===== config.mk =====
export PLATFORM = asap7
export DESIGN_NAME = counter_sample_capture
export DESIGN_NICKNAME = d
export VERILOG_FILES = /design/src/rtl/counter_sample_capture.sv
export SDC_FILE = /design/constraint.sdc
export NUM_CORES = 1
export LEC_CHECK = 0
export BUFFER_PORTS_ARGS = -buffer_cell BUFx2_ASAP7_75t_R
export CAP_MARGIN = 20
export CORE_UTILIZATION = 40
export CORNER = BC
export DETAILED_ROUTE_END_ITERATION = 16
export GPL_TIMING_DRIVEN = 1
export SYNTH_ARGS = -nofsm -noshare
export SYNTH_HDL_FRONTEND = slang
export SYNTH_SLANG_ARGS = --single-unit

===== constraint.sdc =====
# times in ps, capacitances in fF
create_clock -name clk -period 320 [get_ports clk]
set_input_delay 16 -clock clk [delete_from_list [all_inputs] [get_ports clk]]
set_output_delay 16 -clock clk [all_outputs]
set_load 1 [all_outputs]

===== src/rtl/counter_sample_capture.sv =====
// Capture FIFO for the counter selector output: stores {sel,value} samples,
// drains them through a show-ahead valid/ready port, and flags threshold hits and drops.
module counter_sample_capture #(
    parameter int DATA_W = 8,
    parameter int SEL_W  = 2,
    parameter int DEPTH  = 8
) (
    input  logic                      clk,
    input  logic                      rst_n,
    input  logic [DATA_W-1:0]         in_data,
    input  logic [SEL_W-1:0]          in_sel,
    input  logic                      cap_en,
    input  logic [DATA_W-1:0]         thr,
    input  logic                      clr_ovf,
    output logic                      out_valid,
    input  logic                      out_ready,
    output logic [SEL_W+DATA_W-1:0]   out_data,
    output logic [$clog2(DEPTH):0]    count,
    output logic                      full,
    output logic                      empty,
    output logic                      overflow,
    output logic                      thr_hit
);

    localparam int PTR_W = $clog2(DEPTH);
    localparam int CNT_W = PTR_W + 1;
    localparam int ENT_W = SEL_W + DATA_W;
    localparam logic [PTR_W-1:0] PTR_ONE   = PTR_W'(1);
    localparam logic [CNT_W-1:0] CNT_ONE   = CNT_W'(1);
    localparam logic [CNT_W-1:0] CNT_DEPTH = CNT_W'(DEPTH);

    logic [ENT_W-1:0] mem_q [DEPTH];

    logic [PTR_W-1:0] wr_ptr_q, wr_ptr_d;
    logic [PTR_W-1:0] rd_ptr_q, rd_ptr_d;
    logic [CNT_W-1:0] count_q, count_d;
    logic             overflow_q, overflow_d;
    logic             thr_hit_q, thr_hit_d;
    logic             push, pop, drop;

    assign empty     = (count_q == '0);
    assign full      = (count_q == CNT_DEPTH);
    assign out_valid = ~empty;
    assign count     = count_q;
    assign overflow  = overflow_q;
    assign thr_hit   = thr_hit_q;
    assign out_data  = empty ? '0 : mem_q[rd_ptr_q];

    always_comb begin
        pop  = out_valid & out_ready;
        // A full FIFO still accepts a capture when the head leaves in the same cycle.
        push = cap_en & (~full | pop);
        drop = cap_en & full & ~pop;

        wr_ptr_d = push ? wr_ptr_q + PTR_ONE : wr_ptr_q;
        rd_ptr_d = pop  ? rd_ptr_q + PTR_ONE : rd_ptr_q;

        case ({push, pop})
            2'b10:   count_d = count_q + CNT_ONE;
            2'b01:   count_d = count_q - CNT_ONE;
            default: count_d = count_q;
        endcase

        // A drop in the same cycle as a clear leaves the flag set.
        if (drop)
            overflow_d = 1'b1;
        else if (clr_ovf)
            overflow_d = 1'b0;
        else
            overflow_d = overflow_q;

        thr_hit_d = cap_en & (in_data == thr);
    end

    always_ff @(posedge clk or negedge rst_n) begin
        if (!rst_n) begin
            wr_ptr_q   <= '0;
            rd_ptr_q   <= '0;
            count_q    <= '0;
            overflow_q <= 1'b0;
            thr_hit_q  <= 1'b0;
        end else begin
            wr_ptr_q   <= wr_ptr_d;
            rd_ptr_q   <= rd_ptr_d;
            count_q    <= count_d;
            overflow_q <= overflow_d;
            thr_hit_q  <= thr_hit_d;
        end
    end

    always_ff @(posedge clk) begin
        if (push)
            mem_q[wr_ptr_q] <= {in_sel, in_data};
    end

endmodule

== Word level (Yosys, flattened, before mapping) ==
Memory sizes are Yosys's and may differ from the RTL's.
Cells that the tools add are included.
Widths: inputs -> output; s select.
Word-level totals
  register bits after elaboration: 12
  memory bits (writable): 80
  input port bits: 23
  output and inout bits: 19
  memories kept: 1
Memories
  mem_q: depth 8, width 10, rd ports 1, clocked after Yosys merged registers in 0, write ports 1, RTL line 32  | logic [ENT_W-1:0] mem_q [DEPTH];
Cells by class
  add/subtract/negate cells: 4
  equality and inequality tests: 4
  muxes and demuxes: 6
  bitwise gates (word level): 9
  reduce and logical (&&, ||, !) cells: 3
Operators with widths (count)
  $mux 10: 1
  $eq 8x8->1: 1
  $pmux 4 s2: 1
  $add 3x1->3 const B: 2
  $and 1x1->1: 5
  $add 4x1->4 const B: 1
  $eq 4x4->1 const B: 1
  $logic_not 4->1: 1
  $mux 1: 4
  $reduce_bool 2->1: 2
  $sub 4x1->4 const B: 1
  $not 1->1: 3
  $eq 2x1->1 const B: 1
  $eq 2x2->1 const B: 1
  $or 1x1->1: 1

== Logic depth before layout (Yosys ltp) ==
Gate-level depths: netlist of run 1.
  depth in word-level cells: 7
  mapped depth: 10
  gate-level depth less buffers: 8

== Worst setup path before layout of run 1 ==
Ideal clock, no wire load.
  kind: register -> register
  start point: register count_q[1] (netlist: count[1])
  end point: register count_q[1] (netlist: count[1])
  library setup time: 15.5 ps
  arrival: 226.8 ps
  slack: 77.7 ps
  stages on the path, launching flop included: 9
  buffers on the path: 1
  period minus slack after synthesis: 242.3 ps
  path through: DFFASRHQNx1 AND4x1 BUFx2 OR3x1 INVx1 FAx1 AND4x1 AO21x1 AOI221x1
On the way
  word-level cells in the longest chain between the ends: 7
  elaborated cells between the ends (all ways): 13
RTL lines
  from (decl): RTL line 36  | logic [CNT_W-1:0] count_q, count_d;
  from (signal assigned): RTL line 85  | count_q <= count_d;
  $logic_not 4->1 (*): RTL line 41  | assign empty = (count_q == '0);
  net empty: RTL line 20  | output logic empty,
  $not 1->1 (*): RTL line 43  | assign out_valid = ~empty;
  $and 1x1->1 (*): RTL line 50  | pop = out_valid & out_ready;
  $or 1x1->1: RTL line 52  | push = cap_en & (~full | pop);
  $and 1x1->1: RTL line 52
  $eq 2x1->1 / $eq 2x2->1 (equally long branches): RTL line 58  | case ({push, pop})
  $pmux 4 s2 / $reduce_bool 2->1 (equally long branches)
Mark *: on every way through the listed nets, which the timed path passes. The rest lies on a longest branch.
A chain may end at the register's enable or synchronous reset.

== Final worst setup path of run 1 ==
  start point: register rd_ptr_q[1]
  end point: output out_data[1]
On the way
  word-level cells in the longest chain between the ends: 2
RTL lines
  from (decl): RTL line 35  | logic [PTR_W-1:0] rd_ptr_q, rd_ptr_d;
  from (signal assigned): RTL line 84  | rd_ptr_q <= rd_ptr_d;
  $mem_v2 8x10
  $mux 10: RTL line 47  | assign out_data = empty ? '0 : mem_q[rd_ptr_q];
  to (decl): RTL line 17  | output logic [SEL_W+DATA_W-1:0] out_data,
Every way passes these cells.

==> impl_metrics.py, run 1 <==
metrics = {
    "detailed_routing": {
        "drt_iter0_markers": 123,
        "drtPass1Iterations": 4,
        "wl_per_cell_um": 2.13,
        "vias": 4949,
        "drc": 0,
        "vias_per_cell": 6.93,
        "wirelength_mm": 1.52,
        "ant_nets": 0,
    },
    "logic_synthesis": {
        "synth_warnings": 1,
        "yosys_most_used_dff": "DFFHQNx1",
        "yosysTopAreaCell": "DFFHQNx1",
        "synth_compound_area_share_pct": 20.9,
        "synth_xor_area_share_pct": 3.16,
        "synth_fa_ha_area_share_pct": 0.287,
        "synth_cells": 575,
        "yosys-top-cells-area": "DFFHQNx1 33%, AND3x1 7.8%, AO21x1 7.3%",
        "synth.avg_cell_area_um2": 0.124,
        "synthDistinctLibCells": 32,
        "synth.cells.most_frequent": "87 x INVx1, 80 x DFFHQNx1, 63 x AND3x1",
        "synth-simple-area-share_pct": 24.4,
        "post-synth-top-area-fraction_pct": 32.8,
        "synth_comb_area_leader": "simple AND/OR/NAND/NOR gates",
        "syn_area_um2": 71.0,
        "ys_async_sr_fraction_pct": 13.0,
        "yosysMostFrequentCell": "INVx1",
        "seq_area_frac_synth_pct": 39.3,
        "ys_ff_latch": 92,
    },
    "pwr": {
        "cellLeakagePower_nw": 46.0,
        "pwr_density_cell_mw_per_mm2": 33200,
        "peakVddDrop_v": 0.00545,
        "finalPower_w": 0.00256,
    },
    "setup_path": {
        "worstPathRequired_ps": 304,
        "start_kind": "register",
        "path_max_fanout": 13,
        "end_kind": "output port",
        "crit_arrival_ps": 263,
        "crit_type": "register to output port",
    },
    "place": {
        "port_buffers": 41,
        "dpl_cell_area_um2": 73.1,
        "place_congestion": 0.550,
        "dp_hpwl_mm": 1.05,
    },
    "floorplanning": {
        "start_util_pct": 40.4,
        "die_x_um": 15.3,
        "die_h_um": 15.3,
        "row_count": 49,
        "pin_count": 42,
        "core_area_um2": 176,
        "dieArea_um2": 235,
    },
    "sta": {
        "rsz0062_at_grt": "no",
        "worst_slew_pin_slew_ps": 137,
        "drv_slew": 0,
        "relSlewSlack_pct": 57.1,
        "fmax_ghz": 3.58,
        "setup_violations": 0,
        "skew_ps": 4.21,
        "fin_crit_sh_pct": 87.2,
        "holdWs_ps": 3.65,
        "fin_crit_ps": 279,
        "fin_setup_tns_ps": 0,
        "hold_viol": 0,
    },
    "final_layout": {
        "fin_util_pct": 43.8,
        "syn2layout_area_growth_pct": 8.42,
        "fillCellCount": 892,
        "final_layout_size_suffix_gt1_share_pct": 32.5,
        "final_nets": 636,
        "ff_latch_area_um2": 27.9,
        "multi_input_area_um2": 34.6,
        "antenna_cells": 0,
        "design_area_um2": 77.0,
    },
    "cts": {
        "clock_latency_ps": 50,
        "numCtsBuffers": 9,
        "clockBufferDepth": 2,
        "postCtsSetupBuffers": 0,
        "cts_sinks": 92,
        "path_clk_slew_ps": 21,
        "cts-root-buf": "BUFx4",
        "htree_levels": 3,
        "cts_tree": "built",
    },
    "run": {
        "maxCapViolCount": 0,
    },
    "outcome": {
        "status": "finished clean",
    },
    "global_route": {
        "grt-ovfl-total": 0,
        "grt_pass1_vias": 4553,
        "grtUsageTotal_pct": 8.22,
        "grt_pass1_wl_mm": 2.39,
        "grt_max_degree": 34,
    },
    "hold_path": {
        "hp-class": "input pin to register",
    },
}
-- critical path: stages (launching register included) --
cell,delay (ps)
DFFASRHQNx1,69
INVx1,40
AND2x2,43
AOI22x1,20
AND3x1,21
BUFx2,15
-- sequential cells by signal (all words and copies together) (netlist names) --
name      cells
mem_q        80
count         4
rd_ptr_q      3
wr_ptr_q      3
overflow      1
thr_hit       1
-- stage by stage --
| step | instances | worst slack [ps] |
|---|---|---|
| 4_1_cts | 714 | 43.3 |
| 3_3_place_gp | 678 | 75.5 |
| 5_1_grt | 714 | 30.0 |
| 6_report | 714 | 41.0 |
| 2_1_floorplan | 586 | 77.7 |
| 3_5_place_dp | 678 | 71.0 |
-- final cells by class --
| type | instances | area share [%] |
|---|---|---|
| multi-input cells | 343 | 44.9 |
| flip-flops and latches | 92 | 36.2 |
| repair buffers | 67 | 6.44 |
| inverters | 87 | 4.94 |
| well taps | 98 | 3.71 |
| clock buffers | 13 | 2.94 |
| tie cells | 12 | 0.682 |
| clock inverters | 2 | 0.151 |
-- where the power goes --
part	switching (W)	internal, W
clock	0.000151	0.000194
sequential	0.000140	0.000787
combinational	0.000636	0.000649
total	0.000927	0.00163
-- layout by cell type, fill, tap and decap left out, types with 3 or more instances in the layout --
cell type / instances
INVx1: 88
BUFx4: 9
NAND3x2: 3
AND4x1: 27
BUFx2: 62
OA21x2: 12
TIEHIx1: 12
OR4x1: 4
AO21x1: 59
XNOR2x2: 12
AND2x2: 29
OR3x1: 13
OA211x2: 24
AOI22x1: 11
AND3x1: 63
NAND2x1: 38
AO21x2: 34
DFFASRHQNx1: 12
BUFx3: 5
DFFHQNx1: 80
-- cell families after synthesis --
kind of cell / Yosys count
DFF: 92
adders and majority gates: 1
AOI/OAI and AO/OA: 144
xor gates and xnor gates: 14
buffers and inverters: 139
other: 1
and+or+nand+nor: 184
-- final timing paths --
| kind | start | end | slack, ps | depth (start not counted) |
|---|---|---|---|---|
| setup / recovery | rd_ptr_q[1] | out_data[1] | 41 | 5 |
| setup reg to reg | count[2] | count[1] | 66 | 7 |
| hold / removal | cap_en | count[0] | 4 | 3 |
| hold reg to reg | mem_q[7][3] | mem_q[7][3] | 45 | 2 |
| max in group asynchronous | rst_n | rd_ptr_q[0] | 297 | 5 |
| min in group asynchronous | rst_n | count[3] | 10 | 5 |
-- repair_timing --
| action | in CTS | in global routing |
|---|---|---|
| hold endpoints to repair | 36 | 0 |
| gates resized for setup | 0 | 0 |
| hold buffers | 21 | 0 |
-- metal layers --
metal	track usage, %	up-vias	wire length [um]	part of all wire [%]
M3	15.3	257	696	46
M5	2.60	0	37	2.4
M1	-	1977	-	-
M6	0	0	0	0
M2	20.6	2686	660	43
M4	1.75	29	126	8.3
M7	0	-	0	0
(Power assumes the default switching activity.)
==> run 2, diff against run 1 <==
CTS_BUF_LIST = BUFx2_ASAP7_75t_R BUFx4_ASAP7_75t_R BUFx8_ASAP7_75t_R   (was unset)
==> run 2 against run 1 <==
Effect of this change: sequential cell count did not move; core utilization fell by 0.60 points; setup slack got worse by 0.17 ps; global-route usage barely moved; via count fell by 0.42%; worst hold slack improved by 0.17 ps; non-clock buffer count did not move.
==> impl_metrics.py, run 2 (synthesis gave the netlist of run 1 again) <==
metrics = {
    "outcome": {
        "status": "finished clean",
    },
    "cts": {
        "clock_latency_ps": 50,
        "numCtsBuffers": 9,
        "path_clk_slew_ps": 21,
        "clockBufferDepth": 2,
        "htree_levels": 3,
        "cts_sinks": 92,
        "cts-root-buf": "BUFx4",
        "cts_tree": "built",
        "postCtsResizedCells": 0,
    },
    "floorplanning": {
        "die_h_um": 15.3,
        "pin_count": 42,
        "row_count": 49,
        "dieArea_um2": 235,
        "start_util_pct": 40.4,
        "die_x_um": 15.3,
        "core_area_um2": 176,
    },
    "detailed_routing": {
        "drt_iter0_markers": 117,
        "dr_wl_m4_um": 122,
        "m2Wirelength_um": 670,
        "wirelength_mm": 1.52,
        "wl_per_cell_um": 2.13,
        "drtPass1Iterations": 4,
        "ant_nets": 0,
        "vias_per_cell": 6.90,
        "wl_m3_um": 690,
        "drc": 0,
        "vias": 4928,
    },
    "final_layout": {
        "final_nets": 636,
        "syn2layout_area_growth_pct": 6.94,
        "final_cells": 714,
        "largest_register": "mem_q",
        "final_cell_mix": "88 x INVx1, 80 x DFFHQNx1, 63 x AND3x1",
        "largest_reg_flops": 80,
        "antenna_cells": 0,
        "final_layout_size_suffix_gt1_share_pct": 32.5,
        "layout_commonest_cell": "INVx1",
    },
    "global_route": {
        "grt_pass1_wl_mm": 2.38,
        "grt_pass1_vias": 4547,
        "grtUsageTotal_pct": 8.22,
        "grt_max_degree": 34,
        "grt-ovfl-total": 0,
    },
    "sta": {
        "setup_violations": 0,
        "relSlewSlack_pct": 56.8,
        "fin_crit_ps": 279,
        "skew_ps": 4.21,
        "fmax_ghz": 3.58,
        "drv_slew": 0,
        "fin_setup_tns_ps": 0,
        "hold_viol": 0,
        "rsz0062_at_grt": "no",
        "fin_crit_sh_pct": 87.2,
        "worst_slew_pin_slew_ps": 138,
    },
    "pwr": {
        "cellLeakagePower_nw": 44.9,
        "peakVddDrop_v": 0.00543,
        "pwr_density_cell_mw_per_mm2": 32100,
    },
    "setup_path": {
        "worst-r2r-setup-slack_ps": 66,
        "start_kind": "register",
        "path_max_fanout": 13,
        "crit_type": "register to output port",
        "worstPathRequired_ps": 304,
        "end_kind": "output port",
        "crit_arrival_ps": 263,
    },
    "place": {
        "port_buffers": 41,
        "place_congestion": 0.550,
        "dp_hpwl_mm": 1.05,
        "dp.cells": 678,
    },
    "hold_path": {
        "hp-class": "input pin to register",
    },
    "run": {
        "maxCapViolCount": 0,
    },
}
[run 2: metrics by stage]
step	total power [W]	utilization [%]	setup WS [ps]	cell area [um2]	hold WS (ps)
3_3_place_gp	0.00222	41.6	75.5	73.1	20.5
2_1_floorplan	0.00210	-	77.7	71.5	-0.903
5_1_grt	0.00253	43.2	30.1	75.9	1.72
3_5_place_dp	0.00222	41.6	71.0	73.1	20.4
6_report	0.00244	43.2	40.8	75.9	3.82
4_1_cts	0.00244	43.2	43.5	75.9	1.85
[run 2: metal layers]
metal  share of wire (%)  track usage, %
M6                     0               0
M3                    45            15.2
M4                   8.0            1.75
M7                     0               0
M5                   2.4            2.65
M2                    44            20.7
[run 2: final timing paths]
check | start | end | cells past startpoint
min in group asynchronous | rst_n | count[3] | 5
min reg2reg | mem_q[7][3] | mem_q[7][3] | 2
max | rd_ptr_q[1] | out_data[1] | 5
max reg2reg | count[0] | count[2] | 8
min | cap_en | count[0] | 3
max in group asynchronous | rst_n | rd_ptr_q[0] | 5
[run 2: worst max-delay path: stages (launching register included)]
cell and delay (ps):
DFFASRHQNx1 69, INVx1 40, AND2x2 43, AOI22x1 19, AND3x1 21, BUFx2 15
[run 2: power breakdown]
part / internal [W] / switching [W]
clock: 0.0000758 / 0.000151
combinational: 0.000649 / 0.000636
sequential: 0.000787 / 0.000140
total: 0.00151 / 0.000928
[run 2: what timing repair did]
action                                 in CTS  in global routing
setup buffers                               0                  0
hold buffers                               21                  0
endpoints found under the hold margin      36                  0
[run 2: layout make-up]
class | count | area (um2)
inverter | 87 | 3.81
clock buffer | 9 | 0.919
fill | 903 | 99.8
tap | 98 | 2.86
multi-input combinational | 343 | 34.6
timing repair buffer | 67 | 4.96
sequential | 92 | 27.9
clock inverter | 6 | 0.408
tie | 12 | 0.525
==> run 3, diff against run 2 <==
BUFFER_PORTS_ARGS = unset   (was -buffer_cell BUFx2_ASAP7_75t_R)
DONT_BUFFER_PORTS = 1   (was unset)
MAX_ROUTING_LAYER = M5   (was unset)
==> run 3 against run 2 <==
Effect of this change: cell count shrank 2.7%; critical path type unchanged; core utilization shrank 0.66 points; largest power group unchanged; via count is essentially flat; global-route usage grew 2.6 points; die area is the same; setup slack gained 12 ps; critical path depth shrank 1.
==> impl_metrics.py, run 3 (synthesis gave the netlist of run 1 again) <==
metrics = {
    "cts": {
        "numCtsBuffers": 9,
        "postCtsResizedCells": 0,
        "clock_latency_ps": 49,
        "hold_buffers": 44,
        "cts_tree": "built",
        "path_clk_slew_ps": 20,
        "htree_levels": 3,
        "clockBufferDepth": 2,
        "cts_sinks": 92,
        "postCtsSetupBuffers": 0,
        "cts-root-buf": "BUFx4",
    },
    "global_route": {
        "grt_pass1_wl_mm": 2.40,
        "grt_pass1_vias": 4562,
        "grtUsageTotal_pct": 10.8,
        "grt-ovfl-total": 0,
        "grt_max_degree": 55,
    },
    "final_layout": {
        "layout_commonest_cell": "INVx1",
        "design_area_um2": 74.8,
        "largest_register": "mem_q",
        "largest_reg_flops": 80,
        "final_layout_size_suffix_gt1_share_pct": 30.5,
        "syn2layout_area_growth_pct": 5.32,
        "final_nets": 616,
        "antenna_cells": 0,
        "final_cell_mix": "87 x INVx1, 80 x DFFHQNx1, 63 x AND3x1",
    },
    "hold_path": {
        "hp-class": "input pin to asynchronous set/reset pin",
    },
    "pwr": {
        "p_seq_share_pct": 38.9,
        "p_sw_w": 0.000927,
        "peakVddDrop_v": 0.00591,
        "p_sw_share_pct": 38.3,
        "power.share.clock_pct": 10.5,
        "p_int_w": 0.00149,
        "cellLeakagePower_nw": 44.3,
        "pwr_density_cell_mw_per_mm2": 32300,
        "p_comb_share_pct": 50.6,
    },
    "place": {
        "dpl_cell_area_um2": 70.0,
        "place_ws_ps": 64.6,
        "dp_hpwl_mm": 1.04,
        "port_buffers": 0,
        "place_congestion": 0.600,
    },
    "sta": {
        "hold_viol": 0,
        "fin_crit_ps": 268,
        "relSlewSlack_pct": 57.2,
        "rsz0062_at_grt": "no",
        "fin_crit_sh_pct": 83.6,
        "fin_setup_tns_ps": 0,
        "drv_slew": 0,
        "worst_slew_pin_slew_ps": 137,
        "holdWs_ps": 1.96,
        "skew_ps": 2.55,
        "setup_slack_ps": 52.5,
        "fmax_ghz": 3.74,
        "setup_violations": 0,
    },
    "setup_path": {
        "end_kind": "output port",
        "crit_arrival_ps": 252,
        "crit_type": "register to output port",
        "worst-r2r-setup-slack_ps": 59,
        "start_kind": "register",
        "worstPathRequired_ps": 304,
        "path_max_fanout": 13,
    },
    "detailed_routing": {
        "dr.max_layer_used": "M5",
        "drc": 0,
        "wirelength_mm": 1.54,
        "ant_nets": 0,
        "wl_m3_um": 714,
        "drt_iter0_markers": 81,
        "drtPass1Iterations": 3,
        "wl_per_cell_um": 2.21,
        "m2Wirelength_um": 648,
        "vias": 4932,
        "vias_per_cell": 7.10,
        "dr_wl_m4_um": 132,
    },
    "floorplanning": {
        "die_h_um": 15.3,
        "pin_count": 42,
        "row_count": 49,
        "die_x_um": 15.3,
        "dieArea_um2": 235,
        "core_area_um2": 176,
        "start_util_pct": 40.4,
    },
    "outcome": {
        "status": "finished clean",
    },
    "run": {
        "maxCapViolCount": 0,
    },
}
-- run 3: path summary, 6_finish.rpt --
kind | from | endpoint | depth (start not counted)
worst max-delay path | rd_ptr_q[1] | out_data[5] | 4
max in group asynchronous | rst_n | wr_ptr_q[1] | 4
min in group clk | in_data[1] | mem_q[1][1] | 3
worst min register to register | mem_q[7][4] | mem_q[7][4] | 2
worst max register to register | count[3] | count[1] | 7
worst min-delay path | rst_n | count[1] | 4
-- run 3: final cells by class --
type                            instances  area (um2)
Sequential cell                        92        27.9
Clock inverter                          5       0.437
Tie cell                               12       0.525
Timing Repair Buffer                   47        3.53
Fill cell                             886         101
Inverter                               87        3.81
Multi-Input combinational cell        343        34.6
Clock buffer                           11        1.17
Tap cell                               98        2.86
-- run 3: power groups by stage --
stage	Sequential, W	Combinational, W	Clock (W)
finish	0.000942	0.00122	0.000254
global route	0.000956	0.00128	0.000269
detailed placement	0.000960	0.00117	0
CTS	0.000941	0.00122	0.000257
floorplan	0.000904	0.00119	0
global placement	0.000958	0.00116	0
-- run 3: metal layers --
metal	global-route usage, %	up-vias
M3	15.8	276
M4	2.50	31
M1	-	1939
M2	20.2	2686
M6	-	0
M5	2.06	0
M7	-	-
-- run 3: worst max-delay path: stages (launching register included) --
cell and delay (ps):
DFFASRHQNx1 70, INVx1 41, AND2x2 43, AOI22x1 20, AND3x1 24
-- run 3: through the flow --
step                total power, W  instances  util, %
floorplan                  0.00210        586        -
global placement           0.00212        635     39.8
detailed placement         0.00213        635     39.8
CTS                        0.00242        695     42.6
global route               0.00251        695     42.6
finish                     0.00242        695     42.6
